File: src/rtl/ram_load_ctrl_pkg.sv
// Shared types for the RAM load controller.
// Per-channel fill state and fixed channel roles.
package ram_load_ctrl_pkg;

  typedef enum logic [1:0] {
    ST_EMPTY   = 2'd0,
    ST_FILLING = 2'd1,
    ST_FULL    = 2'd2
  } ch_state_e;

  localparam int CH_DATA   = 0;
  localparam int CH_WEIGHT = 1;

endpackage

File: src/rtl/ram_load_ctrl_if.sv
// Input stream, length config and RAM write bus
// of the RAM load controller.
interface ram_load_ctrl_if #(
  parameter int NUM_CH = 2,
  parameter int DW     = 8,
  parameter int DEPTH  = 64,
  parameter int AW     = $clog2(DEPTH),
  parameter int SW     = (NUM_CH > 1) ? $clog2(NUM_CH) : 1
);

  logic [SW-1:0]     sel;
  logic              in_valid;
  logic [DW-1:0]     in_data;
  logic              in_ready;
  logic              cfg_we;
  logic [SW-1:0]     cfg_ch;
  logic [AW:0]       cfg_len;
  logic              clear;
  logic [NUM_CH-1:0] wr_en;
  logic [AW-1:0]     wr_addr;
  logic [DW-1:0]     wr_data;
  logic [NUM_CH-1:0] full;
  logic              all_full;
  logic              done;
  logic              err;

  modport master (
    output sel, in_valid, in_data,
    output cfg_we, cfg_ch, cfg_len, clear,
    input  in_ready, wr_en, wr_addr, wr_data,
    input  full, all_full, done, err
  );

  modport slave (
    input  sel, in_valid, in_data,
    input  cfg_we, cfg_ch, cfg_len, clear,
    output in_ready, wr_en, wr_addr, wr_data,
    output full, all_full, done, err
  );

endinterface

File: src/rtl/ram_load_ctrl_fill_counter.sv
// One channel's fill counter: cnt, len and
// EMPTY/FILLING/FULL state.
module ram_fill_counter
  import ram_load_ctrl_pkg::*;
#(
  parameter int DEPTH = 64,
  parameter int AW    = $clog2(DEPTH)
) (
  input  logic        clk,
  input  logic        rst,
  input  logic        i_clear,
  input  logic        i_inc,
  input  logic        i_cfg_we,
  input  logic [AW:0] i_cfg_len,
  output logic [AW-1:0] o_cnt,
  output logic        o_full,
  output ch_state_e   o_state
);

  ch_state_e     r_state, w_state_n;
  logic [AW-1:0] r_cnt, w_cnt_n;
  logic [AW:0]   r_len, w_len_n;
  logic          w_last;

  assign w_last = ({1'b0, r_cnt} == r_len - (AW+1)'(1));

  always_comb begin
    w_state_n = r_state;
    w_cnt_n   = r_cnt;
    w_len_n   = r_len;
    if (i_clear) begin
      w_state_n = ST_EMPTY;
      w_cnt_n   = '0;
    end else if (i_inc) begin
      // cnt stays at len-1 once full
      if (w_last) begin
        w_state_n = ST_FULL;
      end else begin
        w_state_n = ST_FILLING;
        w_cnt_n   = r_cnt + AW'(1);
      end
    end
    if (i_cfg_we) w_len_n = i_cfg_len;
  end

  always_ff @(posedge clk) begin
    if (rst) begin
      r_state <= ST_EMPTY;
      r_cnt   <= '0;
      r_len   <= (AW+1)'(DEPTH);
    end else begin
      r_state <= w_state_n;
      r_cnt   <= w_cnt_n;
      r_len   <= w_len_n;
    end
  end

  assign o_cnt   = r_cnt;
  assign o_full  = (r_state == ST_FULL);
  assign o_state = r_state;

endmodule

File: src/rtl/ram_load_ctrl.sv
// Routes an input stream into per-channel RAMs,
// tracking fill level, completion and misuse.
module ram_load_ctrl
  import ram_load_ctrl_pkg::*;
#(
  parameter int NUM_CH = 2,
  parameter int DW     = 8,
  parameter int DEPTH  = 64,
  parameter int AW     = $clog2(DEPTH)
) (
  input  logic            clk,
  input  logic            rst,
  ram_load_ctrl_if.slave  bus
);

  localparam int SW = (NUM_CH > 1) ? $clog2(NUM_CH) : 1;

  logic [NUM_CH-1:0] w_full;
  logic [AW-1:0]     w_cnt   [NUM_CH];
  ch_state_e         w_state [NUM_CH];

  logic w_sel_ok, w_ready, w_accept, w_drop;
  logic w_ch_ok, w_len_ok, w_ch_empty;
  logic w_cfg_ok, w_cfg_bad, w_all_full;

  assign w_sel_ok = (32'(bus.sel) < NUM_CH);
  assign w_ready  = w_sel_ok && !w_full[bus.sel];
  assign w_accept = bus.in_valid & w_ready & ~bus.clear;
  assign w_drop   = bus.in_valid & ~w_ready;

  assign w_ch_ok  = (32'(bus.cfg_ch) < NUM_CH);
  assign w_len_ok = (bus.cfg_len != '0) &&
                    (bus.cfg_len <= (AW+1)'(DEPTH));
  // a clearing channel counts as EMPTY for config
  assign w_ch_empty = bus.clear ||
                      (w_state[bus.cfg_ch] == ST_EMPTY);
  assign w_cfg_ok  = bus.cfg_we & w_ch_ok &
                     w_len_ok & w_ch_empty;
  assign w_cfg_bad = bus.cfg_we & ~w_cfg_ok;

  for (genvar c = 0; c < NUM_CH; c++) begin : g_ch
    ram_fill_counter #(
      .DEPTH (DEPTH),
      .AW    (AW)
    ) u_cnt (
      .clk       (clk),
      .rst       (rst),
      .i_clear   (bus.clear),
      .i_inc     (w_accept && (bus.sel == SW'(c))),
      .i_cfg_we  (w_cfg_ok && (bus.cfg_ch == SW'(c))),
      .i_cfg_len (bus.cfg_len),
      .o_cnt     (w_cnt[c]),
      .o_full    (w_full[c]),
      .o_state   (w_state[c])
    );
  end

  logic [NUM_CH-1:0] r_wr_en;
  logic [AW-1:0]     r_wr_addr;
  logic [DW-1:0]     r_wr_data;
  logic              r_err;
  logic              r_all_full_d;

  assign w_all_full = &w_full;

  always_ff @(posedge clk) begin
    if (rst) begin
      r_wr_en      <= '0;
      r_wr_addr    <= '0;
      r_wr_data    <= '0;
      r_err        <= 1'b0;
      r_all_full_d <= 1'b0;
    end else begin
      r_wr_en      <= w_accept ?
                      (NUM_CH'(1) << bus.sel) : '0;
      r_all_full_d <= w_all_full;
      if (w_accept) begin
        r_wr_addr <= w_cnt[bus.sel];
        r_wr_data <= bus.in_data;
      end
      if (bus.clear)
        r_err <= 1'b0;
      else if (w_drop || w_cfg_bad)
        r_err <= 1'b1;
    end
  end

  assign bus.in_ready = w_ready;
  assign bus.wr_en    = r_wr_en;
  assign bus.wr_addr  = r_wr_addr;
  assign bus.wr_data  = r_wr_data;
  assign bus.full     = w_full;
  assign bus.all_full = w_all_full;
  assign bus.done     = w_all_full & ~r_all_full_d;
  assign bus.err      = r_err;

endmodule

File: src/flat_wrapper.sv
// flat-port wrapper written by rule: the top's interface ports become plain ports
module ram_load_ctrl_flat import ram_load_ctrl_pkg::*;
#(
  parameter int NUM_CH = 2,
  parameter int DW     = 8,
  parameter int DEPTH  = 64,
  parameter int AW     = $clog2(DEPTH)
)
  (clk, rst, bus_sel, bus_in_valid, bus_in_data, bus_cfg_we, bus_cfg_ch, bus_cfg_len, bus_clear, bus_in_ready, bus_wr_en, bus_wr_addr, bus_wr_data, bus_full, bus_all_full, bus_done, bus_err);
  ram_load_ctrl_if #(.NUM_CH(NUM_CH), .DW(DW), .DEPTH(DEPTH), .AW(AW)) bus_i ();
  input  logic clk;
  input  logic rst;
  input wire logic [$bits(bus_i.sel)-1:0] bus_sel;
  input wire logic [$bits(bus_i.in_valid)-1:0] bus_in_valid;
  input wire logic [$bits(bus_i.in_data)-1:0] bus_in_data;
  input wire logic [$bits(bus_i.cfg_we)-1:0] bus_cfg_we;
  input wire logic [$bits(bus_i.cfg_ch)-1:0] bus_cfg_ch;
  input wire logic [$bits(bus_i.cfg_len)-1:0] bus_cfg_len;
  input wire logic [$bits(bus_i.clear)-1:0] bus_clear;
  output wire logic [$bits(bus_i.in_ready)-1:0] bus_in_ready;
  output wire logic [$bits(bus_i.wr_en)-1:0] bus_wr_en;
  output wire logic [$bits(bus_i.wr_addr)-1:0] bus_wr_addr;
  output wire logic [$bits(bus_i.wr_data)-1:0] bus_wr_data;
  output wire logic [$bits(bus_i.full)-1:0] bus_full;
  output wire logic [$bits(bus_i.all_full)-1:0] bus_all_full;
  output wire logic [$bits(bus_i.done)-1:0] bus_done;
  output wire logic [$bits(bus_i.err)-1:0] bus_err;
  assign bus_i.sel = bus_sel;
  assign bus_i.in_valid = bus_in_valid;
  assign bus_i.in_data = bus_in_data;
  assign bus_i.cfg_we = bus_cfg_we;
  assign bus_i.cfg_ch = bus_cfg_ch;
  assign bus_i.cfg_len = bus_cfg_len;
  assign bus_i.clear = bus_clear;
  assign bus_in_ready = bus_i.in_ready;
  assign bus_wr_en = bus_i.wr_en;
  assign bus_wr_addr = bus_i.wr_addr;
  assign bus_wr_data = bus_i.wr_data;
  assign bus_full = bus_i.full;
  assign bus_all_full = bus_i.all_full;
  assign bus_done = bus_i.done;
  assign bus_err = bus_i.err;
  ram_load_ctrl #(.NUM_CH(NUM_CH), .DW(DW), .DEPTH(DEPTH), .AW(AW)) u_core (.clk(clk), .rst(rst), .bus(bus_i));
endmodule
File: config.mk
export PLATFORM = ihp-sg13g2
export DESIGN_NAME = ram_load_ctrl_flat
export DESIGN_NICKNAME = d
export VERILOG_FILES = /design/src/rtl/ram_load_ctrl_pkg.sv /design/src/rtl/ram_load_ctrl_if.sv /design/src/rtl/ram_load_ctrl_fill_counter.sv /design/src/rtl/ram_load_ctrl.sv /design/src/flat_wrapper.sv
export SDC_FILE = /design/constraint.sdc
export NUM_CORES = 1
export LEC_CHECK = 0
export ABC_CLOCK_PERIOD_IN_PS = 3400
export BUFFER_PORTS_ARGS = -buffer_cell sg13g2_buf_2
export CORE_ASPECT_RATIO = 2
export CORE_MARGIN = 22
export CORE_UTILIZATION = 44
export DETAILED_ROUTE_END_ITERATION = 8
export GPL_ROUTABILITY_DRIVEN = 0
export PLACE_DENSITY = 0.76
export SYNTH_ARGS = -nofsm -noshare
export SYNTH_HDL_FRONTEND = slang
export SYNTH_SLANG_ARGS = --single-unit
File: constraint.sdc
create_clock -name clk -period 3.4 [get_ports clk]
set_clock_uncertainty 0.1 [all_clocks]
set_input_delay 0 -clock clk [delete_from_list [all_inputs] [get_ports clk]]
set_output_delay 0 -clock clk [all_outputs]
set_load 0.01 [all_outputs]
Word-level counts from Yosys, hierarchy flattened
Index checks and enable logic that the tools add are counted.
Storage, ports and cells
  register bits: 48
  bits in latches: 0
  RAM bits: 0
  ROM bits: 0
  input bits: 22
  output and inout port bits: 22
  memories kept: 0
Operators by class
  add/subtract/negate cells: 4
  multiply operators: 0
  div/mod/pow operators: 0
  magnitude comparators: 4
  eq/ne operators: 4
  shift-type cells: 1
  multiplexer cells: 10
  bitwise gates (word level): 17
  reductions and logical operators: 15
Operator list (number)
  $mux 6: 3
  $eq 6x7->1: 2
  $sub 7x1->7 const B: 2
  $add 6x1->6 const B: 2
  $mux 2: 5
  $not 1->1: 8
  $and 1x1->1: 7
  $le 7x7->1 const B: 1
  $reduce_bool 7->1: 1
  $reduce_and 2->1: 3
  $logic_and 1x1->1: 5
  $eq 2x2->1 const B: 2
  $ge 2x2->1 const B: 2
  $not 1->2: 2
  $reduce_or 2->1: 2
  $logic_not 2->1: 1
  $logic_or 1x1->1: 2
  $lt 1x2->1 const B: 1
  $mux 1: 2
  $shl 1x1->2 const A: 1
  $logic_not 1->1: 1

Depth between registers and ports, before layout
Gate-level depths: netlist of run 1.
  depth after elaboration: 10
  gate-level depth with buffers: 9
  gate-level depth less buffers: 6

Modules after synthesis
From an unflattened synthesis of run 1, not the netlist that was laid out.
Second synthesis, totals
  cells, all modules: 304
  area total of the unflattened synthesis: 5145.6 um2
Modules (own cells, without submodules)
  ram_fill_counter: times used 2, cells each 101, area each 1680.1 um2, seq. area each 734.8 um2
  ram_load_ctrl: times used 1, cells each 102, area each 1785.3 um2, seq. area each 881.8 um2

Worst setup path before layout of run 1
Ideal clock, no wire load.
  path type: flip-flop to flip-flop
  from: reg u_core.g_ch[1].u_cnt.r_len[0]
  to: reg u_core.g_ch[1].u_cnt.r_cnt[5]
  library setup time: 126 ps
  data arrival time: 1139 ps
  path slack: 2035 ps
  stages on the path, launching flop included: 7
  buffers on the path: 0
  period minus slack after synthesis: 1365 ps
  cells stage by stage: dfrbpq_1 > nor4_2 > nand2_2 > mux2_1 > a221oi_1 > or3_1 > a21oi_2
Between the ends
  word-level cells in the longest chain between the ends: 4
Ends and longest elaborated chain
  start: declaration: line ram_load_ctrl_fill_counter.sv:22  | logic [AW:0] r_len, w_len_n;
  start signal: assignment: line ram_load_ctrl_fill_counter.sv:50  | r_len <= (AW+1)'(DEPTH);
  start signal: assignment: line ram_load_ctrl_fill_counter.sv:54  | r_len <= w_len_n;
  $sub 7x1->7: line ram_load_ctrl_fill_counter.sv:25  | assign w_last = ({1'b0, r_cnt} == r_len - (AW+1)'(1));
  $eq 6x7->1: line ram_load_ctrl_fill_counter.sv:25
  $not 1->1 (no line)
  $reduce_and 2->1 (no line)
  end signal: assignment: line ram_load_ctrl_fill_counter.sv:53  | r_cnt <= w_cnt_n;
  end: declaration: line ram_load_ctrl_fill_counter.sv:21  | logic [AW-1:0] r_cnt, w_cnt_n;
Every way passes these cells.
A chain may end at the register's enable or synchronous reset.

Worst setup path in the final report of run 1
  from: reg u_core.g_ch[0].u_cnt.r_state[1]
  to: reg u_core.r_wr_data[7], in the netlist u_core.bus.wr_data[7]
Between the ends
  word-level cells in the longest chain between the ends: 6
Ends and longest elaborated chain
  start: declaration: line ram_load_ctrl_fill_counter.sv:20  | ch_state_e r_state, w_state_n;
  start signal: assignment: line ram_load_ctrl_fill_counter.sv:52  | r_state <= w_state_n;
  $eq 2x2->1: line ram_load_ctrl_fill_counter.sv:59  | assign o_full = (r_state == ST_FULL);
  $mux 1 (implied by the code) (2 in series): line ram_load_ctrl.sv:27  | assign w_ready = w_sel_ok && !w_full[bus.sel];
  $logic_not 1->1: line ram_load_ctrl.sv:27
  $and 1x1->1 (2 in series): line ram_load_ctrl.sv:28  | assign w_accept = bus.in_valid & w_ready & ~bus.clear;
  end signal: assignment: line ram_load_ctrl.sv:79  | r_wr_data <= bus.in_data;
  end: declaration: line ram_load_ctrl.sv:60  | logic [DW-1:0] r_wr_data;
Every way passes these cells. The select of a mux whose other input is x is not followed.

==> results of run 1 <==
==> power by group through the flow <==
stage / registers, W / clock network, W / logic, W
2_1_floorplan: 0.000789 / 0 / 0.0000475
3_3_place_gp: 0.000789 / 0 / 0.0000715
3_5_place_dp: 0.000789 / 0 / 0.0000728
4_1_cts: 0.000782 / 0.000336 / 0.0000839
5_1_grt: 0.000783 / 0.000352 / 0.0000936
6_report: 0.000782 / 0.000328 / 0.0000842
==> layer usage <==
metal,track usage,share of wire,vias to the layer above
Metal2,0.166,0.56,973
Metal4,0.00406,0.056,0
Metal3,0.0759,0.38,51
Metal1,-,-,1242
Metal5,0,0,-
==> repair_timing <==
item	CTS	global route
setup endpoints to repair	0	0
hold buffers	16	0
endpoints found under the hold margin	16	0
==> kinds of logic (layout without fill, tap and decap cells) <==
group	after synthesis	in the layout
buffers and inverters	31	93
xor gates and xnor gates	9	9
other	1	48
muxes	13	13
AOI/OAI and AO/OA	65	65
and+or+nand+nor	131	131
DFF	48	48
==> per-stage QoR <==
stage	instance area (µm²)	setup slack, ps	std cells
after global placement	5470	1810	382
after detailed placement	5470	1770	382
after global routing	5940	1540	407
final	5940	1680	407
after CTS	5940	1670	407
after floorplan	5130	2040	345
==> sequential cells by signal, summed over array words and instances, names as in the netlist <==
name,cells
u_core.bus.wr_en,2
u_core.r_all_full_d,1
u_core.bus.wr_data,8
u_core.g_ch.u_cnt.o_cnt,12
u_core.g_ch.u_cnt.o_state,4
u_core.bus.wr_addr,6
u_core.bus.err,1
u_core.g_ch.u_cnt.r_len,14
==> cells in the final DEF (no fill, tap or decap), types with 2 or more instances in the layout <==
master          n
dfrbpq_1       48
tiehi          48
buf_2          43
nand2_1        38
a21oi_1        36
nor2_1         18
inv_1          16
dlygate4sd3_1  16
o21ai_1        15
nand3_1        14
mux2_1         13
nor2b_1        11
buf_8           9
buf_1           9
xnor2_1         8
or2_1           7
nand2b_1        6
nand4_1         6
and2_1          6
or3_1           6
a221oi_1        5
a22oi_1         5
nor4_2          4
a21o_1          3
nand2_2         2
nor3_1          2
nand3b_1        2
nor4_1          2
and4_1          2
==> worst min path at each step <==
stage	slack, ps	depth (start not counted)	endpoint	startpoint
2_1_floorplan	6	2	u_core.bus.wr_data[0]	bus_in_data[0]
3_3_place_gp	70	3	u_core.bus.wr_data[0]	bus_in_data[0]
3_5_place_dp	80	3	u_core.bus.wr_data[7]	bus_in_data[7]
4_1_cts	0.6	5	u_core.bus.err	bus_cfg_we
5_1_grt	20	5	u_core.bus.err	bus_cfg_we
6_report	0.9	5	u_core.bus.err	bus_cfg_we
==> worst register-to-register path, delay by kind of cell (launching register included) <==
family | cells | stage delay, ps
buf+inv | 2 | 580
simple gates | 3 | 470
compound gates | 2 | 250
flops | 1 | 200
==> area by class of cell <==
type | count | area [µm²]
Clock buffer | 9 | 212
Fill cell | 599 | 4610
Inverter | 16 | 87.1
Multi-Input combinational cell | 218 | 2220
Sequential cell | 48 | 2350
Tie cell | 48 | 348
Timing Repair Buffer | 68 | 717
==> results.yml, run 1 <==
setup_path:
  worstPathRequired_ps: 3360
  r2r_cells: 7
  arrival_ps: 1680
  endpoint: "u_core.bus.wr_data[7]"
  crit_start: "u_core.g_ch[0].u_cnt.o_state[1]"
  r2r_end: "u_core.bus.wr_data[7]"
  worstPathMaxFanout: 8
  critPathBufInv: 2
  path_delay_family: "buffers and inverters"
  start_kind: "flop"
  slowest_delay_ps: 370
  worstSetupPathType: "flop to flop"
  r2r-start: "u_core.g_ch[0].u_cnt.o_state[1]"
  rrSetupSlack_ps: 1680
  endpoint_kind: "flop"
  slowest_stage: "dlygate4sd3_1"
  critical_path.cell_chain: "nor2b_1, a21oi_1, nand2_1, buf_1, nand2_1, a21oi_1, dlygate4sd3_1"
  cp.depth: 7
worst_hold_path:
  hold_path.class: "input port to flop"
power:
  pwr-share-clk: 0.275
  finalPower_w: 0.00119
  p_int_w: 0.00101
  cellPowerDensity_nw_per_um2: 201
  p_sw_w: 0.000183
  seqPwrFrac: 0.655
  peakVddDrop_v: 0.00122
  power_frac_comb: 0.071
  p_sw_frac: 0.153
  leakage_nw: 315
route:
  wl_per_cell_um: 22.4
  drc_errors: 0
  vias: 2266
  firstDrtPassIters: 5
  wl_metal2_mm: 5.12
  metal4_length_um: 507
  initialDrtViolationCount: 126
  ant_nets: 0
  drt-total-wl_mm: 9.10
  dr_wl_metal3_mm: 3.47
  vias_per_cell: 5.57
floorplanning:
  initial_core_util: 0.454
  die_x_um: 118
  rows: 38
  core-area_um2: 10500
  taps: 0
  die_h_um: 191
  die_area_um2: 22500
  ios: 44
synth:
  muxShareOfSynthArea: 0.0493
  syn_area_per_cell_um2: 16.1
  synth_common_cells: "dfrbpq_1, nand2_1, a21oi_1"
  synth_comb_area_leader: "simple AND/OR/NAND/NOR gates"
  yosys_warnings: 1
  yosysMostFrequentCell: "dfrbpq_1"
  ys_ff_latch: 48
  synthDistinctLibCells: 34
  synth_xor_xnor_area_share: 0.0273
  synth_area_leader_cell: "dfrbpq_1"
  synth_compound_area_frac: 0.134
  synthTopCellsByArea: "dfrbpq_1, a21oi_1, nand2_1"
  ys.flop_type: "dfrbpq_1"
  yosys.area_share.simple: 0.254
  ys_seq_area_frac: 0.491
  syn-cell-area_um2: 4780
  synth_top_area_frac: 0.491
  netlist_instances: 298
grt:
  grt_start_max_net_pins: 9
  grt_pass1_vias: 2226
  antenna_found_initial: 0
  grt_usage: 0.0583
  grt_pass1_wl_mm: 14.3
  grt_overflow: 0
clock_network:
  clockBufferDepth: 2
  cts_resized: 0
  cts_buffers: 9
  cts_root_buf: "buf_8"
  h-tree-depth: 3
  clk_latency_ps: 180
  clkSlewWorstSetupHoldPaths_ps: 30
  postCtsSetupRepairBufs: 0
  cts.sinks: 48
  cts_tree: "built"
sta:
  max_slew.worst_pin.slew_ps: 729
  slew_headroom: 0.709
  rsz0062_at_grt: "no"
  maxSlewViolCount: 0
  finalSetupViolations: 0
  fin_crit_sh: 0.506
  fmax_mhz: 581
  fin_setup_tns_ps: 0
  hold_ws_ps: 0.945
  min_period_ps: 1720
  hold_violations: 0
  drv_fanout: 0
layout:
  drive_above_1_share: 0.152
  syn_to_final_growth_pct: 24.2
  layout.nets: 431
  antenna_cells: 0
  utilization: 0.563
outcome:
  status: "completed"
placement:
  port_buffers: 43
  dp_hpwl_mm: 7.23
flow_run:
  drv_cap: 0
Note: power is estimated with default switching activity, not from simulation.
==> inputs of run 2 (changes only) <==
ABC_AREA = 1   (was unset)
ABC_CLOCK_PERIOD_IN_PS = 1400   (was 3400)
PLACE_DENSITY = 0.79   (was 0.76)
clock period = 1.4 ns   (was 3.4 ns; I/O delays follow)
==> run 2 against run 1 <==
Clock power increased by 140%; via count up 10%; worst hold slack improved by 14 ps; register-to-register slack lost 1600 ps; synthesized cell count grew 7.4%; critical path type unchanged.
==> results.yml, run 2 <==
outcome:
  status: "completed"
layout:
  antenna_cells: 0
  largest_reg_flops: 14
  layout.nets: 489
  regMostFlops: "u_core.g_ch.u_cnt.r_len"
  final_common_cell: "nand2_1"
  multi_input_area_um2: 1990
  final.fill_count: 576
  syn_to_final_growth_pct: 32.1
  drive_above_1_share: 0.194
  regArea_um2: 2360
  final_cell_mix: "nand2_1, tiehi, buf_2, a21oi_1, dfrbpq_1"
power:
  p_sw_w: 0.000505
  cellPowerDensity_nw_per_um2: 488
  p_int_w: 0.00251
  seqPwrFrac: 0.638
  pwr-share-clk: 0.266
  peakVddDrop_v: 0.00473
  power_frac_comb: 0.096
  p_sw_frac: 0.167
  leakage_nw: 296
setup_path:
  rrSetupSlack_ps: 50
  critPathBufInv: 2
  path_delay_family: "simple AND/OR/NAND/NOR gates"
  critical_path.cell_chain: "nor2_2, buf_1, nand3_1, nor2b_2, xnor2_1, nor2_2, nand2_2, buf_8, nand3_1, nand2_1, nor2_1"
  worstPathMaxFanout: 6
  worstPathRequired_ps: 1350
  worstSetupPathType: "flop to flop"
  endpoint_kind: "flop"
  slowest_delay_ps: 190
  arrival_ps: 1300
  slowest_stage: "dfrbpq_2"
  start_kind: "flop"
  r2r-start: "u_core.g_ch[1].u_cnt.r_len[1]"
  r2r_cells: 11
  r2r_end: "u_core.g_ch[1].u_cnt.o_cnt[1]"
grt:
  antenna_found_initial: 0
  grt_pass1_wl_mm: 15.3
  grt_usage: 0.0638
  grt_pass1_vias: 2348
  grt_overflow: 0
  grt_start_max_net_pins: 9
synth:
  syn-cell-area_um2: 4680
  yosysMostFrequentCell: "nand2_1"
  netlist_instances: 320
  synthDistinctLibCells: 25
  ys_ff_latch: 48
  synth_top_area_frac: 0.502
  ys_seq_area_frac: 0.502
  syn_area_per_cell_um2: 14.6
  ys.flop_type: "dfrbpq_1"
  synth_common_cells: "nand2_1, dfrbpq_1, a21oi_1"
  synth_area_leader_cell: "dfrbpq_1"
  yosys_warnings: 1
  synthTopCellsByArea: "dfrbpq_1, a21oi_1, nand2_1"
floorplanning:
  initial_core_util: 0.450
  rows: 38
  die_h_um: 190
  die_x_um: 117
  core-area_um2: 10400
  die_area_um2: 22200
  taps: 0
  ios: 44
route:
  dr_wl_metal3_mm: 3.53
  dr.max_layer_used: "Metal4"
  drc_errors: 0
  wl_per_cell_um: 21.2
  drt-total-wl_mm: 9.88
  vias_per_cell: 5.37
  initialDrtViolationCount: 125
  metal4_length_um: 584
  firstDrtPassIters: 4
  vias: 2495
  ant_nets: 0
  wl_metal2_mm: 5.76
clock_network:
  h-tree-depth: 3
  cts_tree: "built"
  cts_root_buf: "buf_8"
  cts.sinks: 48
  clkSlewWorstSetupHoldPaths_ps: 30
  cts_buffers: 9
  clockBufferDepth: 2
  clk_latency_ps: 180
sta:
  hold_ws_ps: 14.7
  max_slew.worst_pin.slew_ps: 241
  setup_slack_ps: 51.5
  slew_headroom: 0.904
  fmax_mhz: 742
  hold_violations: 0
  rsz0062_at_grt: "yes"
  maxSlewViolCount: 0
  drv_fanout: 0
  finalSetupViolations: 0
  fin_crit_sh: 0.963
  min_period_ps: 1350
worst_hold_path:
  whs_path_depth: 4
  hold_path.class: "input port to flop"
  hp-start: "bus_cfg_len[4]"
  holdPathEnd: "u_core.g_ch[1].u_cnt.r_len[4]"
placement:
  dp_hpwl_mm: 7.62
  port_buffers: 43
  place_ws_ps: 9.96
flow_run:
  drv_cap: 0
## run 2: worst max-delay path by stage
| stage | startpoint | to | slack (ps) | cells past startpoint |
|---|---|---|---|---|
| after floorplan | u_core.g_ch[0].u_cnt.o_state[1] | u_core.g_ch[0].u_cnt.o_cnt[5] | 190 | 11 |
| after global placement | u_core.g_ch[0].u_cnt.o_state[1] | u_core.g_ch[0].u_cnt.o_cnt[5] | 40 | 11 |
| after detailed placement | u_core.g_ch[0].u_cnt.o_state[1] | u_core.g_ch[0].u_cnt.o_cnt[5] | 10 | 11 |
| after CTS | u_core.g_ch[0].u_cnt.o_state[1] | u_core.g_ch[0].u_cnt.o_cnt[5] | 2 | 11 |
| after global routing | u_core.g_ch[0].u_cnt.r_len[1] | u_core.g_ch[0].u_cnt.o_cnt[3] | -60 | 12 |
| final | u_core.g_ch[1].u_cnt.r_len[1] | u_core.g_ch[1].u_cnt.o_cnt[1] | 50 | 11 |
## run 2: power groups by stage
stage / registers, W / logic (W) / clock network, W
after floorplan: 0.00194 / 0.000147 / 0
after global placement: 0.00194 / 0.000221 / 0
after detailed placement: 0.00194 / 0.000227 / 0
after CTS: 0.00192 / 0.000262 / 0.000826
after global routing: 0.00193 / 0.000321 / 0.000875
final: 0.00193 / 0.000289 / 0.000803
## run 2: worst register-to-register path: cells and delay by family, from the launching register on
family	cells	stage delay, ps
AND/OR/NAND/NOR	8	630
buffers and inverters	2	200
flip-flops	1	190
XOR/XNOR	1	100
## run 2: timing repair
| action | CTS | global route |
|---|---|---|
| resized for setup | 1 | 17 |
| endpoints found under the setup margin | 1 | 22 |
| setup buffers | 2 | 12 |
| endpoints found under the hold margin | 26 | 1 |
| pin swaps | 1 | 12 |
| hold buffers | 18 | 1 |
## run 2: final cells by class
| type | instances | share of cell area |
|---|---|---|
| sequential | 48 | 0.381 |
| multi-input combinational | 216 | 0.322 |
| timing repair buffer | 99 | 0.164 |
| tie | 48 | 0.0563 |
| inverter | 45 | 0.0422 |
| clock buffer | 9 | 0.0343 |
## run 2: cell families (layout without fill, tap and decap cells)
family	Yosys count	in the layout	synth area share
other	1	48	0.00155
AOI/OAI and AO/OA	77	77	0.151
DFF	48	48	0.502
xor gates and xnor gates	12	12	0.0372
buffers and inverters	55	153	0.0767
and+or+nand+nor	127	127	0.231
## run 2: metal layers
layer / track usage / vias to the layer above
Metal5: 0 / -
Metal4: 0 / 0
Metal3: 0.0800 / 77
Metal2: 0.190 / 1090
Metal1: - / 1328
## run 2: through the flow
step	instances	cell area [µm²]	TNS [ps]	power [W]	utilization
2_1_floorplan	367	5020	0	0.00209	-
3_3_place_gp	423	5490	0	0.00216	0.528
3_5_place_dp	423	5490	0	0.00217	0.528
4_1_cts	452	6020	0	0.00301	0.578
5_1_grt	465	6190	-274	0.00312	0.594
6_report	465	6190	0	0.00302	0.594
